`config.mk`:
```
export PLATFORM = asap7
export DESIGN_NAME = writeback_ctrl_24b
export DESIGN_NICKNAME = d
export VERILOG_FILES = /design/src/rtl/cpu_wb_pkg.sv /design/src/rtl/mul_timeout_cnt.sv /design/src/rtl/writeback_ctrl_24b.sv
export SDC_FILE = /design/constraint.sdc
export NUM_CORES = 1
export LEC_CHECK = 0
export BUFFER_PORTS_ARGS = -buffer_cell BUFx2_ASAP7_75t_R
export CELL_PAD_IN_SITES_DETAIL_PLACEMENT = 1
export CELL_PAD_IN_SITES_GLOBAL_PLACEMENT = 2
export CORE_ASPECT_RATIO = 0.6
export CORE_UTILIZATION = 35
export CORNER = WC
export DETAILED_ROUTE_END_ITERATION = 10
export PLACE_DENSITY = 0.93
export SETUP_SLACK_MARGIN = 5.0
export SLEW_MARGIN = 30
export SYNTH_ARGS = -nofsm -noshare
export SYNTH_HDL_FRONTEND = slang
export SYNTH_SLANG_ARGS = --single-unit
export TNS_END_PERCENT = 1
```
`constraint.sdc`:
```
# times in ps, capacitances in fF
create_clock -name clk_i -period 890 [get_ports clk_i]
set_clock_uncertainty 15 [all_clocks]
set_input_delay 133.5 -clock clk_i [delete_from_list [all_inputs] [get_ports clk_i]]
set_output_delay 133.5 -clock clk_i [all_outputs]
set_load 1 [all_outputs]
```
`src/rtl/cpu_wb_pkg.sv`:
```
// Shared select encodings and writeback FSM state type for the execute-stage result path.
package cpu_wb_pkg;

    localparam logic [2:0] SEL_ADD  = 3'b000;
    localparam logic [2:0] SEL_ALU1 = 3'b001;
    localparam logic [2:0] SEL_ALU2 = 3'b010;
    localparam logic [2:0] SEL_ALU3 = 3'b011;
    localparam logic [2:0] SEL_MUL  = 3'b100;
    localparam logic [2:0] SEL_ALU5 = 3'b101;
    localparam logic [2:0] SEL_RES2 = 3'b110;
    localparam logic [2:0] SEL_ILL  = 3'b111;

    typedef enum logic [1:0] {
        IDLE,
        MUL_WAIT,
        WB_LO,
        WB_HI
    } wb_state_t;

endpackage

```
`src/rtl/mul_timeout_cnt.sv`:
```
// Multiplier wait counter: loads 1 on start, increments per waiting cycle,
// and flags (registered) when the count has reached the timeout limit.
module mul_timeout_cnt #(
    parameter int unsigned MUL_TIMEOUT = 15
) (
    input  logic clk_i,
    input  logic rst_ni,
    input  logic load_i,
    input  logic inc_i,
    output logic at_limit_o
);

    localparam int unsigned CNT_W = $clog2(MUL_TIMEOUT + 1);

    logic [CNT_W-1:0] cnt_q, cnt_d;
    logic             at_limit_q;

    always_comb begin
        cnt_d = cnt_q;
        if (load_i) begin
            cnt_d = CNT_W'(1);
        end else if (inc_i) begin
            cnt_d = cnt_q + CNT_W'(1);
        end
    end

    // Limit flag tracks the next count so it lines up with cnt_q.
    always_ff @(posedge clk_i or negedge rst_ni) begin
        if (!rst_ni) begin
            cnt_q      <= '0;
            at_limit_q <= 1'b0;
        end else begin
            cnt_q      <= cnt_d;
            at_limit_q <= (cnt_d == CNT_W'(MUL_TIMEOUT));
        end
    end

    assign at_limit_o = at_limit_q;

endmodule

```
`src/rtl/writeback_ctrl_24b.sv`:
```
// Sequences ALU, third-source and two-half multiply results onto the single
// register-file write port; stalls issue while a multiply is in flight.
module writeback_ctrl_24b
    import cpu_wb_pkg::*;
#(
    parameter int unsigned DATA_W      = 24,
    parameter int unsigned REG_ADDR_W  = 4,
    parameter int unsigned MUL_TIMEOUT = 15
) (
    input  logic                    clk_i,
    input  logic                    rst_ni,
    input  logic                    start_i,
    input  logic [2:0]              sel_i,
    input  logic [REG_ADDR_W-1:0]   rd_i,
    input  logic [DATA_W-1:0]       alu_result_i,
    input  logic [2*DATA_W-1:0]     mul_result_i,
    input  logic [DATA_W-1:0]       res2_i,
    input  logic                    mul_done_i,
    output logic                    mul_start_o,
    output logic                    reg_we_o,
    output logic [REG_ADDR_W-1:0]   reg_waddr_o,
    output logic [DATA_W-1:0]       reg_wdata_o,
    output logic                    busy_o,
    output logic                    illegal_op_o,
    output logic                    timeout_o
);

    localparam int unsigned PROD_W = 2 * DATA_W;

    wb_state_t               state_q, state_d;
    logic [REG_ADDR_W-1:0]   rd_q, rd_d;
    logic [DATA_W-1:0]       hi_q, hi_d;
    logic                    we_q, we_d;
    logic [REG_ADDR_W-1:0]   waddr_q, waddr_d;
    logic [DATA_W-1:0]       wdata_q, wdata_d;
    logic                    mul_start_q, mul_start_d;
    logic                    illegal_q, illegal_d;
    logic                    timeout_q, timeout_d;
    logic                    busy_q, busy_d;
    logic                    cnt_load, cnt_inc, cnt_at_limit;

    mul_timeout_cnt #(
        .MUL_TIMEOUT (MUL_TIMEOUT)
    ) u_cnt (
        .clk_i      (clk_i),
        .rst_ni     (rst_ni),
        .load_i     (cnt_load),
        .inc_i      (cnt_inc),
        .at_limit_o (cnt_at_limit)
    );

    // Next-state and next-output decode; outputs land one cycle later.
    always_comb begin
        state_d     = state_q;
        rd_d        = rd_q;
        hi_d        = hi_q;
        we_d        = 1'b0;
        waddr_d     = '0;
        wdata_d     = '0;
        mul_start_d = 1'b0;
        illegal_d   = 1'b0;
        timeout_d   = 1'b0;
        cnt_load    = 1'b0;
        cnt_inc     = 1'b0;

        case (state_q)
            IDLE: begin
                if (start_i) begin
                    case (sel_i)
                        SEL_ADD, SEL_ALU1, SEL_ALU2, SEL_ALU3, SEL_ALU5: begin
                            we_d    = 1'b1;
                            waddr_d = rd_i;
                            wdata_d = alu_result_i;
                        end
                        SEL_RES2: begin
                            we_d    = 1'b1;
                            waddr_d = rd_i;
                            wdata_d = res2_i;
                        end
                        SEL_MUL: begin
                            rd_d        = rd_i;
                            mul_start_d = 1'b1;
                            cnt_load    = 1'b1;
                            state_d     = MUL_WAIT;
                        end
                        SEL_ILL: begin
                            illegal_d = 1'b1;
                        end
                    endcase
                end
            end
            MUL_WAIT: begin
                if (mul_done_i) begin
                    we_d    = 1'b1;
                    waddr_d = rd_q;
                    wdata_d = mul_result_i[DATA_W-1:0];
                    hi_d    = mul_result_i[PROD_W-1:DATA_W];
                    state_d = WB_LO;
                end else if (cnt_at_limit) begin
                    timeout_d = 1'b1;
                    state_d   = IDLE;
                end else begin
                    cnt_inc = 1'b1;
                end
            end
            WB_LO: begin
                we_d    = 1'b1;
                waddr_d = rd_q + REG_ADDR_W'(1);
                wdata_d = hi_q;
                state_d = WB_HI;
            end
            WB_HI: begin
                state_d = IDLE;
            end
            default: begin
                state_d = IDLE;
            end
        endcase

        busy_d = (state_d != IDLE);
    end

    always_ff @(posedge clk_i or negedge rst_ni) begin
        if (!rst_ni) begin
            state_q     <= IDLE;
            rd_q        <= '0;
            hi_q        <= '0;
            we_q        <= 1'b0;
            waddr_q     <= '0;
            wdata_q     <= '0;
            mul_start_q <= 1'b0;
            illegal_q   <= 1'b0;
            timeout_q   <= 1'b0;
            busy_q      <= 1'b0;
        end else begin
            state_q     <= state_d;
            rd_q        <= rd_d;
            hi_q        <= hi_d;
            we_q        <= we_d;
            waddr_q     <= waddr_d;
            wdata_q     <= wdata_d;
            mul_start_q <= mul_start_d;
            illegal_q   <= illegal_d;
            timeout_q   <= timeout_d;
            busy_q      <= busy_d;
        end
    end

    assign mul_start_o  = mul_start_q;
    assign reg_we_o     = we_q;
    assign reg_waddr_o  = waddr_q;
    assign reg_wdata_o  = wdata_q;
    assign busy_o       = busy_q;
    assign illegal_op_o = illegal_q;
    assign timeout_o    = timeout_q;

endmodule

```
`asap7_excerpts/config.mk`:
```
# Excerpt of asap7/config.mk
# A value set with ?= is a default, which the design's own settings replace.
export DONT_USE_CELLS          = *x1p*_ASAP7* *xp*_ASAP7*
export DONT_USE_CELLS          += SDF* ICG*
export MIN_ROUTING_LAYER       ?= M2
export MIN_CLK_ROUTING_LAYER   ?= M4
export MAX_ROUTING_LAYER       ?= M7
```
`asap7_excerpts/tech.lef`:
```
# Excerpt of asap7/lef/asap7_tech_1x_201209.lef
LAYER M2
  TYPE ROUTING ;
  DIRECTION HORIZONTAL ;
  WIDTH 0.018 ;
  PITCH 0.045 0.036 ;
END M2
LAYER M3
  TYPE ROUTING ;
  DIRECTION VERTICAL ;
  PITCH 0.036 ;
  WIDTH 0.018 ;
END M3
LAYER M4
  TYPE ROUTING ;
  DIRECTION HORIZONTAL ;
  PITCH 0.048 ;
  WIDTH 0.024 ;
END M4
LAYER M5
  TYPE ROUTING ;
  DIRECTION VERTICAL ;
  PITCH 0.048 ;
  WIDTH 0.024 ;
END M5
LAYER M6
  TYPE ROUTING ;
  DIRECTION HORIZONTAL ;
  PITCH 0.064 ;
  WIDTH 0.032 ;
END M6
LAYER M7
  TYPE ROUTING ;
  DIRECTION VERTICAL ;
  PITCH 0.064 ;
  WIDTH 0.032 ;
  TYPE ROUTING ;
  DIRECTION VERTICAL ;
END M7
# Excerpt of asap7/lef/asap7sc7p5t_28_R_1x_220121a.lef
SITE asap7sc7p5t
  CLASS CORE ;
  SIZE 0.054 BY 0.270 ;
END asap7sc7p5t
```
`asap7_excerpts/setRC.tcl`:
```
# Excerpt of asap7/setRC.tcl
# kohm/um and fF/um, for estimates until the routed wires are extracted.
set_layer_rc -layer M2 -resistance 4.62311E-02 -capacitance 1.84542E-01
set_layer_rc -layer M3 -resistance 3.63251E-02 -capacitance 1.53955E-01
set_layer_rc -layer M4 -resistance 2.03083E-02 -capacitance 1.89434E-01
set_layer_rc -layer M5 -resistance 1.93005E-02 -capacitance 1.71593E-01
set_layer_rc -layer M6 -resistance 1.18619E-02 -capacitance 1.76146E-01
set_layer_rc -layer M7 -resistance 1.25311E-02 -capacitance 1.47030E-01
set_wire_rc -signal -resistance 3.23151E-02 -capacitance 1.73323E-01
set_wire_rc -clock -resistance 5.13971E-02 -capacitance 1.44549E-01
```
`asap7_excerpts/cells.lib`:
```
/* Excerpt of the cell library that the flow read, with its values unchanged. Cells: for some kinds
   of gate, the type with the most total area after synthesis (run 1). It also covers part of the
   worst setup path after synthesis (run 1). Delay tables are given for some arcs of that path, cut
   to the rows and columns near its slews and loads. Of an arc's conditions, only those that set its
   delay on the path are kept. Units and nominal conditions, the same in each file, are given once.
   Everything else is left out. */
/* asap7/lib/NLDM/asap7sc7p5t_AO_RVT_SS_nldm_211120.lib.gz */
library (asap7sc7p5t_AO_RVT_SS_nldm_211120) {
  delay_model : table_lookup;
  capacitive_load_unit (1,ff);
  leakage_power_unit : "1pW";
  time_unit : "1ps";
  voltage_unit : "1V";
  nom_temperature : 100;
  nom_voltage : 0.63;
  operating_conditions (PVT_0P63V_100C) {
    process : 1;
    temperature : 100;
    voltage : 0.63;
  }
  lu_table_template (delay_template_7x7_x1) {
    variable_1 : input_net_transition;
    variable_2 : total_output_net_capacitance;
  }
  cell (AO21x2_ASAP7_75t_R) {
    area : 0.10206;
    pin (Y) {
      direction : output;
      function : "(A1 * A2) + (B)";
      max_capacitance : 92.16;
      timing () {
        related_pin : "B";
        timing_sense : positive_unate;
        timing_type : combinational;
        when : "(!A1 * A2)";
        cell_rise (delay_template_7x7_x1) {
          index_1 ("5, 10, 20");
          index_2 ("1.44, 2.88");
          values ( \
            "22.1918, 27.3728", \
            "24.0494, 29.1886", \
            "27.6767, 32.8423" \
          );
        }
      }
    }
    pin (A1) {
      direction : input;
      capacitance : 0.514953;
    }
    pin (A2) {
      direction : input;
      capacitance : 0.529686;
    }
    pin (B) {
      direction : input;
      capacitance : 0.530288;
    }
  }
  cell (AO222x2_ASAP7_75t_R) {
    area : 0.17496;
    leakage_power () {
      value : 2685.17;
    }
    pin (Y) {
      direction : output;
      function : "(A1 * A2) + (B1 * B2) + (C1 * C2)";
      max_capacitance : 92.16;
    }
    pin (A1) {
      direction : input;
      capacitance : 0.505873;
    }
    pin (A2) {
      direction : input;
      capacitance : 0.476042;
    }
    pin (B1) {
      direction : input;
      capacitance : 0.502801;
    }
    pin (B2) {
      direction : input;
      capacitance : 0.460242;
    }
    pin (C1) {
      direction : input;
      capacitance : 0.547447;
    }
    pin (C2) {
      direction : input;
      capacitance : 0.504078;
    }
  }
}
/* asap7/lib/NLDM/asap7sc7p5t_INVBUF_RVT_SS_nldm_220122.lib.gz */
library (asap7sc7p5t_INVBUF_RVT_SS_nldm_211120) {
  lu_table_template (delay_template_7x7_x1) {
    variable_1 : input_net_transition;
    variable_2 : total_output_net_capacitance;
  }
  cell (INVx1_ASAP7_75t_R) {
    area : 0.04374;
    leakage_power () {
      value : 707.158;
    }
    pin (Y) {
      direction : output;
      function : "!A";
      max_capacitance : 46.08;
    }
    pin (A) {
      direction : input;
      capacitance : 0.578766;
    }
  }
  cell (INVx8_ASAP7_75t_R) {
    area : 0.1458;
    pin (Y) {
      direction : output;
      function : "!A";
      max_capacitance : 368.64;
      timing () {
        related_pin : "A";
        timing_sense : negative_unate;
        timing_type : combinational;
        cell_rise (delay_template_7x7_x1) {
          index_1 ("20, 40");
          index_2 ("5.76, 11.52");
          values ( \
            "14.7545, 19.7592", \
            "19.4436, 26.3341" \
          );
        }
      }
    }
    pin (A) {
      direction : input;
      capacitance : 4.27389;
    }
  }
}
/* asap7/lib/NLDM/asap7sc7p5t_SEQ_RVT_SS_nldm_220123.lib */
library (asap7sc7p5t_SEQ_RVT_SS_nldm_220123) {
  cell (DFFASRHQNx1_ASAP7_75t_R) {
    area : 0.37908;
    leakage_power () {
      value : 4004.39;
    }
    pin (QN) {
      direction : output;
      function : "IQN";
      max_capacitance : 46.08;
    }
    pin (CLK) {
      direction : input;
      capacitance : 0.433982;
    }
    pin (D) {
      direction : input;
      capacitance : 0.527811;
    }
    pin (RESETN) {
      direction : input;
      capacitance : 0.704025;
    }
    pin (SETN) {
      direction : input;
      capacitance : 1.02641;
    }
    ff (IQN,IQNN) {
      clear : "!SETN";
      clocked_on : "CLK";
      next_state : "!D";
      preset : "!RESETN";
    }
  }
}
/* asap7/lib/NLDM/asap7sc7p5t_SIMPLE_RVT_SS_nldm_211120.lib.gz */
library (asap7sc7p5t_SIMPLE_RVT_SS_nldm_211120) {
  lu_table_template (delay_template_7x7_x1) {
    variable_1 : input_net_transition;
    variable_2 : total_output_net_capacitance;
  }
  cell (NAND2x1_ASAP7_75t_R) {
    area : 0.08748;
    pin (Y) {
      direction : output;
      function : "(!A) + (!B)";
      max_capacitance : 46.08;
      timing () {
        related_pin : "A";
        timing_sense : negative_unate;
        timing_type : combinational;
        cell_fall (delay_template_7x7_x1) {
          index_1 ("5, 10");
          index_2 ("0.72, 1.44");
          values ( \
            "10.402, 13.6025", \
            "12.0322, 15.2586" \
          );
        }
      }
    }
    pin (A) {
      direction : input;
      capacitance : 0.924899;
    }
    pin (B) {
      direction : input;
      capacitance : 0.924444;
    }
  }
  cell (NOR2x1_ASAP7_75t_R) {
    area : 0.08748;
    leakage_power () {
      value : 1352.53;
    }
    pin (Y) {
      direction : output;
      function : "(!A * !B)";
      max_capacitance : 46.08;
    }
    pin (A) {
      direction : input;
      capacitance : 0.940205;
    }
    pin (B) {
      direction : input;
      capacitance : 0.955654;
    }
  }
  cell (OR5x1_ASAP7_75t_R) {
    area : 0.11664;
    pin (Y) {
      direction : output;
      function : "(A) + (B) + (C) + (D) + (E)";
      max_capacitance : 46.08;
      timing () {
        related_pin : "E";
        timing_sense : positive_unate;
        timing_type : combinational;
        cell_fall (delay_template_7x7_x1) {
          index_1 ("10, 20, 40, 80");
          index_2 ("0.72, 1.44");
          values ( \
            "71.802, 78.8959", \
            "73.7134, 80.7947", \
            "76.7967, 83.8743", \
            "81.9727, 89.0235" \
          );
        }
      }
    }
    pin (A) {
      direction : input;
      capacitance : 0.483058;
    }
    pin (B) {
      direction : input;
      capacitance : 0.434739;
    }
    pin (C) {
      direction : input;
      capacitance : 0.433194;
    }
    pin (D) {
      direction : input;
      capacitance : 0.434474;
    }
    pin (E) {
      direction : input;
      capacitance : 0.47167;
    }
  }
}
```
* Word level (Yosys, flattened, before mapping)
Cells that the tools add are included.
** Storage, ports and cells
- Register bits :: 68
- Bits of input ports :: 107
- Output and inout port bits :: 33
- Logic and storage cells :: 63
** Operators by class
- Equality and inequality tests :: 11
- Multiplexer cells :: 31
- Add/subtract/negate cells :: 2
- Reductions and logical operators :: 7
** Operators with widths (count)
- $pmux W24 S3 :: 1
- $mux W24 :: 2
- $pmux W24 S2 :: 1
- $mux W4 :: 5
- $mux W1 :: 15
- $eq A3 B3 Y1 const B :: 4
- $pmux W4 S3 :: 1
- $add A4 B1 Y4 const B :: 2
- $mux W2 :: 4
- $pmux W2 S4 :: 1
- $eq A3 B2 Y1 const B :: 2
- $reduce_or A6 Y1 :: 1
- $reduce_or A5 Y1 :: 1
- $eq A2 B2 Y1 const B :: 2
- $eq A4 B4 Y1 const B :: 1
- $eq A3 B1 Y1 const B :: 1
- $logic_not A3 Y1 :: 1
- $pmux W1 S3 :: 1
- $reduce_and A3 Y1 :: 1
- $eq A2 B1 Y1 const B :: 1
- $logic_not A2 Y1 :: 1
- $reduce_and A2 Y1 :: 1
- $reduce_bool A2 Y1 :: 1

* Longest topological paths before layout
Gate-level depths: netlist (run 1).
- Depth in word-level cells :: 6
- Gate-level depth with buffers :: 6
- Mapped depth without buffers :: 5

* Hierarchy
From an unflattened synthesis (run 1), not the netlist that was laid out.
** Second synthesis, totals
- Cell total of the unflattened synthesis :: 309
- Area total of the unflattened synthesis :: 47.793 um2
** By module, submodules not included
- writeback_ctrl_24b :: cells each 284, times used 1, seq. area each 23.882 um2, area an instance 44.221 um2
- mul_timeout_cnt :: cells each 25, times used 1, seq. area each 1.895 um2, area an instance 3.572 um2

* Least setup slack after synthesis (run 1)
Ideal clock, no wire load.
- Path kind :: input-to-reg
- Start point :: input port start_i
- End point :: register rd_q[1]
- Setup slack :: 522.2 ps
- Stages :: 6
- Arrival :: 318.9 ps
- Required time :: 841.1 ps
- Path buffers :: 1
- Setup time :: 33.9 ps
- Path through :: NAND2x1 OR5x1 BUFx6f INVx8 AND2x4 AO21x2
** Between the ends
- Longest elaborated chain between the ends :: 1
** Ends and longest elaborated chain
- start, declared :: RTL line writeback_ctrl_24b.sv:12 : input logic start_i,
- $reduce_and A3 Y1 (no source line)
- end signal, assigned :: RTL line writeback_ctrl_24b.sv:137 : rd_q <= rd_d;
- end, declared :: RTL line writeback_ctrl_24b.sv:31 : logic [REG_ADDR_W-1:0] rd_q, rd_d;
Every way passes these cells.
A chain may end at the register's enable or synchronous reset.

* Final worst setup path (run 1)
- Start point :: register state_q[0]
- End point :: register wdata_q[22] (netlist: reg_wdata_o[22])
** Between the ends
- Longest elaborated chain between the ends :: 2
- Elaborated cells between the ends (all ways) :: 4
- Those cells by class :: eq/ne: 2; mux: 1; reduce/logical: 1
** Ends and longest elaborated chain
- start, declared :: RTL line writeback_ctrl_24b.sv:30 : wb_state_t state_q, state_d;
- start signal, assigned :: RTL line writeback_ctrl_24b.sv:136 : state_q <= state_d;
- $eq A2 B2 Y1, or another cell as far along :: RTL line writeback_ctrl_24b.sv:66 : case (state_q)
- $pmux W24 S3 (*) :: RTL line writeback_ctrl_24b.sv:66
- via wdata_d[22] :: RTL line writeback_ctrl_24b.sv:35 : logic [DATA_W-1:0] wdata_q, wdata_d;
- end signal, assigned :: RTL line writeback_ctrl_24b.sv:141 : wdata_q <= wdata_d;
- end, declared :: RTL line writeback_ctrl_24b.sv:35
Mark *: on every way through the listed nets, which the timed path passes. The rest lies on a longest branch.

* Cells and area after synthesis (run 1), for the excerpt's cell types
** Instances and area
- DFFASRHQNx1 :: count 68, total area 25.777 um2
- AO222x2 :: count 24, total area 4.199 um2
- INVx1 :: count 69, total area 3.018 um2
- NOR2x1 :: count 24, total area 2.100 um2
- AO21x2 :: count 4, total area 0.408 um2
- OR5x1 :: count 3, total area 0.350 um2
- INVx8 :: count 1, total area 0.146 um2
- NAND2x1 :: count 1, total area 0.087 um2
- types not in the excerpt (21) :: count 111, total area 11.708 um2
- total :: count 305, total area 47.793 um2

* Slew, load and delay along the worst setup path after synthesis (run 1)
Ideal clock, no wire load.
** Start of the path
- Path kind :: input-to-reg
- Input arrival :: 133.5 ps
** Arcs
- NAND2x1 :: pins A to Y, transitions rise to fall, slew at the input 0.0 ps, load capacitance 0.47 fF, arc delay 7.7 ps, output arrival 141.2 ps
- OR5x1 :: pins E to Y, transitions fall to fall, slew at the input 22.3 ps, load capacitance 1.12 fF, arc delay 78.0 ps, output arrival 219.2 ps
- BUFx6f :: pins A to Y, transitions fall to fall, slew at the input 30.6 ps, load capacitance 8.32 fF, arc delay 38.4 ps, output arrival 257.5 ps
- INVx8 :: pins A to Y, transitions fall to rise, slew at the input 21.5 ps, load capacitance 5.33 fF, arc delay 14.7 ps, output arrival 272.2 ps
- AND2x4 :: pins B to Y, transitions rise to rise, slew at the input 16.1 ps, load capacitance 0.53 fF, arc delay 25.8 ps, output arrival 298.1 ps
- AO21x2 :: pins B to Y, transitions rise to rise, slew at the input 10.1 ps, load capacitance 0.53 fF, arc delay 20.8 ps, output arrival 318.9 ps
** At the end point
- Arrival :: 318.9 ps
- Required time :: 841.1 ps
- Setup slack :: 522.2 ps

==> results by stage, run 1 <==
Run status:
- The run finished with clean final reports.

Timing:
- Setup repair after global routing left no endpoint under its margin.
- For the pin with the worst max-slew slack, the measured transition is 182 ps.
- The clock period could shrink to roughly 500 ps.
- The share of the clock period used by the worst path after layout is 56.6%.
- The worst path meets setup with between 300 and 400 ps of slack.
- Headroom to the max-slew limit came out at around 43%.
- Static timing analysis puts the maximum clock frequency at 1990 MHz.
- The accumulated negative setup slack is 0 ps.
- Hold timing on the final database bottoms out at a slack of between 40 and 50 ps.
- The final hold violation count is 0.
- The count of pins over their slew limit came to 0.
- Setup violations remaining at the end of the flow were counted as 0.

Layout:
- From synthesis to final layout, the design area changed by 33.9%.
- Cells with a size suffix above 1 make up between 40 and 50% of the layout.
- The design area is roughly 64 sq um.
- Cells fill between 40% and 50% of the core in the end.
- The total number of nets in the final design is a little over 600.
- The repair_antennas step left the layout with diodes totalling 0.

Setup path:
- The number of buffers and inverters on the critical path is 3.
- For the worst flop-to-flop path, the logic depth is 5.
- At the worst endpoint, the required time is around 940 ps.
- The critical path endpoint category is a register.
- The kind of cell adding the most delay to the critical path is buffers and inverters.
- The origin of the critical flop-to-flop path is state_q[0].
- The startpoint-to-endpoint class of the critical path is register to register.
- The cell with the largest stage delay on the worst path is DFFASRHQNx1.
- Data on the critical path arrives at its endpoint at 550 ps.
- The delay of the slowest critical-path stage is 132 ps.
- Traced cell by cell, the critical path runs through INVx2, AND3x2, BUFx6f, BUFx3, AO222x2.
- Setup slack on the worst reg-to-reg path comes out at 387 ps.
- The worst register-to-register path ends at reg_wdata_o[22].
- The worst setup path is launched from a register.
- The maximum fanout along the worst path is 33.

Clocking:
- The total number of H-tree levels is 3.
- Buffers added to address setup during post-CTS repair amount to 0.
- The CTS tree is built.
- The clock-pin slew reported for the worst setup and hold paths after clock tree synthesis is between 30 and 40 ps.
- Clock latency on the worst-skew pair, taken at its later pin, is between 80 and 90 ps.
- Counting along the longest clock path gives a buffer depth of 2.
- The number of gates resized after CTS is 0.
- For this design, the sink count on the clock tree is 68.
- The clock tree root driver cell is BUFx4.
- For this design, the CTS-stage hold fixing added 0 buffers.
- The number of buffers created by CTS is 9.

Logic synthesis:
- The primary flip-flop cell chosen by synthesis mapping is DFFASRHQNx1.
- The most numerous cell in the Yosys netlist is INVx1.
- The area share of xor/xnor cells in the synthesized design is approximately 1.3%.
- Of the total synthesized cell area, the portion taken by full adders, half adders and majority gates is 0%.
- The async set or reset register ratio after synthesis is 100%.
- Summed over all instances, the cell type with the most area after synthesis is DFFASRHQNx1.
- A synthesized cell averages 0.157 sq um.
- The synthesized flop and latch total is 68.
- Counting distinct cell types in the post-synthesis netlist gives 29.
- The cell count after synthesis is 305.
- Summing the areas of all compound-gate instances in the mapped netlist gives 23.2% of the synthesized area.
- The combined area of all synthesized cells is around 48 sq um.
- The area share of and/or/nand/nor cells after synthesis is a little over a tenth.
- Ranked by total cell area, the synthesized netlist is headed by DFFASRHQNx1 (54%), AO222x2 (8.8%), AO22x1 (7.1%).
- The warning count from the yosys run is 1.
- The fraction of post-synthesis cell area in the top cell type by area is a little over half.
- After synthesis, the most frequently instantiated cells are INVx1 (69), DFFASRHQNx1 (68), AO21x1 (27), AO22x1 (26).
- The share of synthesized area occupied by flip-flops and latches is a little over half.
- The dominant combinational cell family by area after synthesis is compound AO/OA/AOI/OAI gates.

Drt:
- Dividing the detail-routed via count by the number of cells gives roughly 6.4.
- The violation count after the first detailed-route iteration is approximately 110.
- In the routed design, unresolved DRC markers number 0.
- Before antenna repair, the detailed router went through 4 iterations.
- The count of nets left with antenna violations after detail routing is 0.
- The routed design has around 1.2 mm of wire.
- Dividing the detail-routed wire length by the instance count gives 2.13 microns.
- Summing over every cut layer, the via total after detailed routing is about 3,800.

Placed design:
- The placer congestion estimate is approximately 0.55.
- The area after detailed placement is approximately 62 sq um.
- The worst setup slack after placement is about 380 ps.
- The count of buffers inserted at the top-level ports is 139.
- The wire-length estimate of the detail-placed layout is a little under 1 mm.

Pwr:
- Summed over all cells, the static leakage comes to 0.591 uW.
- For this design the ratio of total power to cell area is 4760 nW/um^2.
- The maximum resistive drop on vdd is approximately 0.0012 V.

Die:
- The y dimension of the die is about 11 microns.
- In this run the count of I/O pins placed on the die edge is 140.
- Measured along the x axis, the die boundary spans between 15 and 20 microns.
- The die covers approximately 190 sq um.
- The initial cell density of the core is between 30% and 40%.
- The total area inside the core boundary comes to 134 sq um.
- The number of standard-cell rows in the floorplan is 33.

Global route:
- The global-route usage over all layers is 7.94%.
- The overall overflow remaining after global route is 0.
- The number of global-route vias before repair is around 3,600.
- The global-route wire length before repair is between 1.5 and 2 mm.
- The maximum number of pins on one net before global-route repair is 37.

Flow run:
- The max-cap check violation count is 0.

Hold path:
- The path category of the worst min-delay check is primary input to async pin.
## per-stage QoR
stage	total power, uW	instances
finish	305	584
global placement	249	560
detailed placement	255	567
floorplan	221	372
global route	316	584
CTS	306	582
## cell usage in the layout (no fill, tap or decap), types with 2 or more instances in the layout
cell,instances
INVx2,2
BUFx2,141
DFFASRHQNx1,68
AND4x1,2
INVx1,69
OR3x1,7
AO22x1,26
BUFx4f,2
OA21x2,3
AND2x2,3
NOR2x1,24
XOR2x2,3
BUFx3,4
AND3x1,5
BUFx8,2
BUFx6f,5
AO21x1,27
BUFx10,2
OR5x1,3
OR2x2,3
OR4x1,2
AO21x2,4
AND2x4,3
TIEHIx1,68
BUFx4,9
AO222x2,24
## cells by family (layout without fill, tap and decap cells)
family | after synthesis | after routing
buf+inv | 91 | 237
compound gates | 87 | 87
flops | 68 | 68
simple gates | 54 | 54
xor+xnor | 4 | 4
other cells | 1 | 68
## area by class of cell
class / instances / area, sq um
multi-input cells: 145 / 16.8
fillers: 902 / 69.8
tie cells: 68 / 2.97
clock buffers: 15 / 1.82
flip-flops and latches: 68 / 25.8
inverters: 72 / 3.28
repair buffers: 150 / 11.4
well taps: 66 / 1.92
## how the worst max path moves through the flow
stage / startpoint / endpoint / slack (ps) / cells after the start
4_1_cts: state_q[0] / reg_wdata_o[22] / 388 / 5
6_report: state_q[0] / reg_wdata_o[22] / 387 / 5
3_3_place_gp: mul_done_i / reg_wdata_o[22] / 333 / 4
5_1_grt: state_q[0] / reg_wdata_o[22] / 368 / 5
2_1_floorplan: start_i / rd_q[1] / 522 / 6
3_5_place_dp: mul_done_i / reg_wdata_o[22] / 382 / 5
## power by group
| part | switching (uW) | internal (uW) |
|---|---|---|
| logic | 53.1 | 67.3 |
| clock network | 23.1 | 29.1 |
| registers | 18.7 | 113 |
## per-layer routing
metal / wire length (microns) / part of all wire (%) / track usage (%) / vias up
M1: - / - / - / 1394
M2: 506 / 41 / 18.7 / 2036
M3: 515 / 41 / 13.6 / 256
M4: 170 / 14 / 5.10 / 72
M5: 52 / 4.2 / 2.11 / 2
M6: 0 / 0 / 0 / 0
M7: 0 / 0 / 0 / -
## state kept, by name, indices dropped and copies added, names as in the netlist
name / count
busy_o: 1
hi_q: 24
illegal_op_o: 1
mul_start_o: 1
rd_q: 4
reg_waddr_o: 4
reg_wdata_o: 24
reg_we_o: 1
state_q: 2
timeout_o: 1
u_cnt.at_limit_o: 1
u_cnt.cnt_q: 4
(Power assumes the default switching activity.)
==> run 2: changes to the inputs <==
- CORE_UTILIZATION: 35 -> 32
- PLACE_DENSITY: 0.93 -> 0.87
- clock period: 890 -> 490 ps (I/O delays scaled with it)
==> run 2 against run 1 <==
  * Final area rose by 1.7%
  * Clock power is 70% higher
  * Critical path type unchanged
  * Count of clock-buffer cells in the layout decreased by 3
  * Wire length grew 1.4%
==> results by stage, run 2 (synthesis results as in run 1) <==
Timing:
- The slew of the pin with the lowest slew margin came to 193 ps (+10.5 ps).
- The accumulated negative setup slack is 0 ps (unchanged).
- The relative slew slack was 39.8% (-3.3 points).
- The final period demand of the worst path is 429 ps (-74.9 ps).
- The final number of setup-violating endpoints came to 0 (unchanged).
- The final hold violation count came to 0 (unchanged).
- The maximum clock frequency is 2330 MHz (+17%).
- The tightest hold margin is 5.20 ps (-41.2 ps).
- The count of pins over their slew limit was 0 (unchanged).
- The share of the clock period used by the worst path after layout came to 87.5% (+31 points).
- Setup repair after global routing left no endpoint under its margin.

Pwr:
- The total power draw is 546 uW (+79%).
- The power density over the cells is 8380 nW/um^2 (+76%).
- The maximum resistive drop on vdd is 0.00248 V (+110%).
- The standby leakage power is 0.593 uW (+0.30%).

Placed design:
- The placer congestion estimate came to 0.554 (+1.4%).
- The half-perimeter wire length of the detailed placement result is 932 microns (-5.2%).
- The area after detailed placement was 61.4 sq um (-0.75%).
- The count of buffers inserted at the top-level ports is 139 (unchanged).

Drt:
- The final wirelength is 1.26 mm (+1.4%).
- The average via count per standard cell came to 6.34 (-1.6%).
- The length of the first detailed-routing pass in iterations came to 3 (-1).
- The violation count after the first detailed-route iteration is 130 (+24%).
- The vias after detailed routing is 3,846 (+2.3%).
- The number of DRC violations after detailed routing is 0 (unchanged).
- The average wire per cell in the routed design is 2.08 microns (-2.4%).
- The count of nets left with antenna violations after detail routing came to 0 (unchanged).

Setup path:
- The critical path in this run is classified as register to register.
- The maximum fanout along the worst path is 39 (+18%).
- The critical path data arrival time is 475 ps (-75 ps).
- Traced cell by cell, the critical path runs through INVx2, AND3x2, BUFx3, AO222x2.
- The kind of start point of the critical path is a register.
- The delay of the slowest critical-path stage is 133 ps (about the same).
- The critical path required time is 536 ps (-400 ps).
- The cell with the largest stage delay on the worst path is DFFASRHQNx1.
- The worst setup path is captured at a register.

Die:
- The die span in x was 17.8 microns (+4.1%).
- The boundary pin count came to 140 (unchanged).
- The total die area was 204 sq um (+8.0%).
- The initial cell density of the core is 33.1% (-2.6 points).
- The number of standard-cell rows in the floorplan is 34 (+3.0%).
- The core area is 144 sq um (+7.8%).
- The y dimension of the die is 11.5 microns (+3.8%).

Hold path:
- The worst hold path belongs to the class primary input to register.

Global route:
- The overall overflow remaining after global route is 0 (unchanged).
- The number of global-route vias before repair is 3,888 (+9.4%).
- The maximum number of pins on one net before global-route repair is 40 (+8.1%).
- The global-route M3 utilization is 13.4% (-0.14 points).
- The global-route wire length before repair was 1.99 mm (+7.0%).
- The busiest layer in global routing is M2.
- The M4 usage in global routing came to 4.10% (-1.0 points).
- The global-route usage over all layers is 7.65% (-0.29 points).
- The global-route track usage on M2 is 17.8% (-0.87 points).

Clocking:
- The maximum clock path buffer count was 2 (unchanged).
- The CTS sink count is 68 (unchanged).
- The number of gates resized after CTS came to 0 (unchanged).
- The tree is rooted in a BUFx4.
- The insertion delay of the later-clocked pin in the worst-skew pair came to 89 ps (about the same).
- TritonCTS built the clock tree.
- The clock-pin slew reported for the worst setup and hold paths after clock tree synthesis came to 34 ps (+2 ps).
- The number of buffers created by CTS is 9 (unchanged).
- The total number of H-tree levels was 3 (unchanged).

Run status:
- The flow ran to the end, and the final reports show no timing, DRC or antenna violations.

Layout:
- The register area is 25.8 sq um (unchanged).
- In the layout the commonest cells are BUFx2 (166), INVx1 (69), DFFASRHQNx1 (68), TIEHIx1 (68), AO21x1 (27).
- The total number of nets in the final design was 642 (+3.4%).
- The count of filler cells inserted in the layout came to 979 (+8.5%).
- The multi-input combinational cell area was 16.8 sq um (unchanged).
- The area growth from synthesis to layout is 36.2%.
- The fraction of layout cells with a size suffix above 1 came to 43.4% (+2.3 points).
- The design area came to 65.1 sq um (+1.7%).
- The count of antenna diodes in the layout was 0 (unchanged).
- Leaving out fill and tap cells, the most frequent cell in the layout is BUFx2.

Flow run:
- The max-cap check violation count is 0 (unchanged).
## run 2: cell count changes in the layout (fill, tap and decap cells not counted), moves of 2 or more
cell    delta
BUFx6f     -4
BUFx2     +25
INVx4      +2
BUFx10     -2
BUFx4f     -2
## run 2: cell type report
class	instances	share of cell area, %
Tie cell	68	4.57
Inverter	72	5.04
Timing Repair Buffer	171	19.4
Clock buffer	12	2.22
Clock inverter	3	0.381
Multi-Input combinational cell	145	25.8
Tap cell	68	3.05
Sequential cell	68	39.6
## run 2: worst paths after layout
path                       startpoint              end  slack, ps  cells past startpoint
max                        state_q[0]  reg_wdata_o[20]         61                      4
min                        mul_done_i        timeout_o          5                      3
max reg2reg                state_q[0]  reg_wdata_o[20]         61                      4
min reg2reg                   hi_q[0]          hi_q[0]         92                      2
max in group asynchronous      rst_ni         hi_q[11]        304                      3
min in group asynchronous      rst_ni         hi_q[22]         13                      2
## run 2: critical path, delay by kind of cell (launching register included)
| kind | cells | cell delay [ps] |
|---|---|---|
| flops | 1 | 133 |
| compound gates | 1 | 69 |
| simple gates | 1 | 52 |
| buf+inv | 2 | 113 |
## run 2: report_power, final
part / internal [uW] / leakage [uW] / total (uW) / switching, uW
clock network: 44.1 / 0.0286 / 88.5 / 44.3
registers: 205 / 0.151 / 238 / 33.6
logic: 121 / 0.413 / 219 / 97.2
total: 370 / 0.593 / 546 / 175
## run 2: repair_timing
item,CTS,global route
hold buffers,27,0
endpoints found under the hold margin,62,0
setup buffers,0,0
## run 2: metal layers
layer  vias up  wire length (microns)
M7           -                      0
M6           0                      0
M5           0                     60
M4          73                    148
M3         271                    532
M2        2066                    522
M1        1436                      -
## run 2: through the flow
| step | worst slack [ps] | utilization (%) | instances |
|---|---|---|---|
| finish | 61.5 | 45.1 | 607 |
| global route | 46.6 | 45.1 | 607 |
| CTS | 63.5 | 45.1 | 607 |
| detailed placement | 67.0 | 42.6 | 565 |
| global placement | 78.4 | 42.6 | 565 |
| floorplan | 126 | - | 372 |
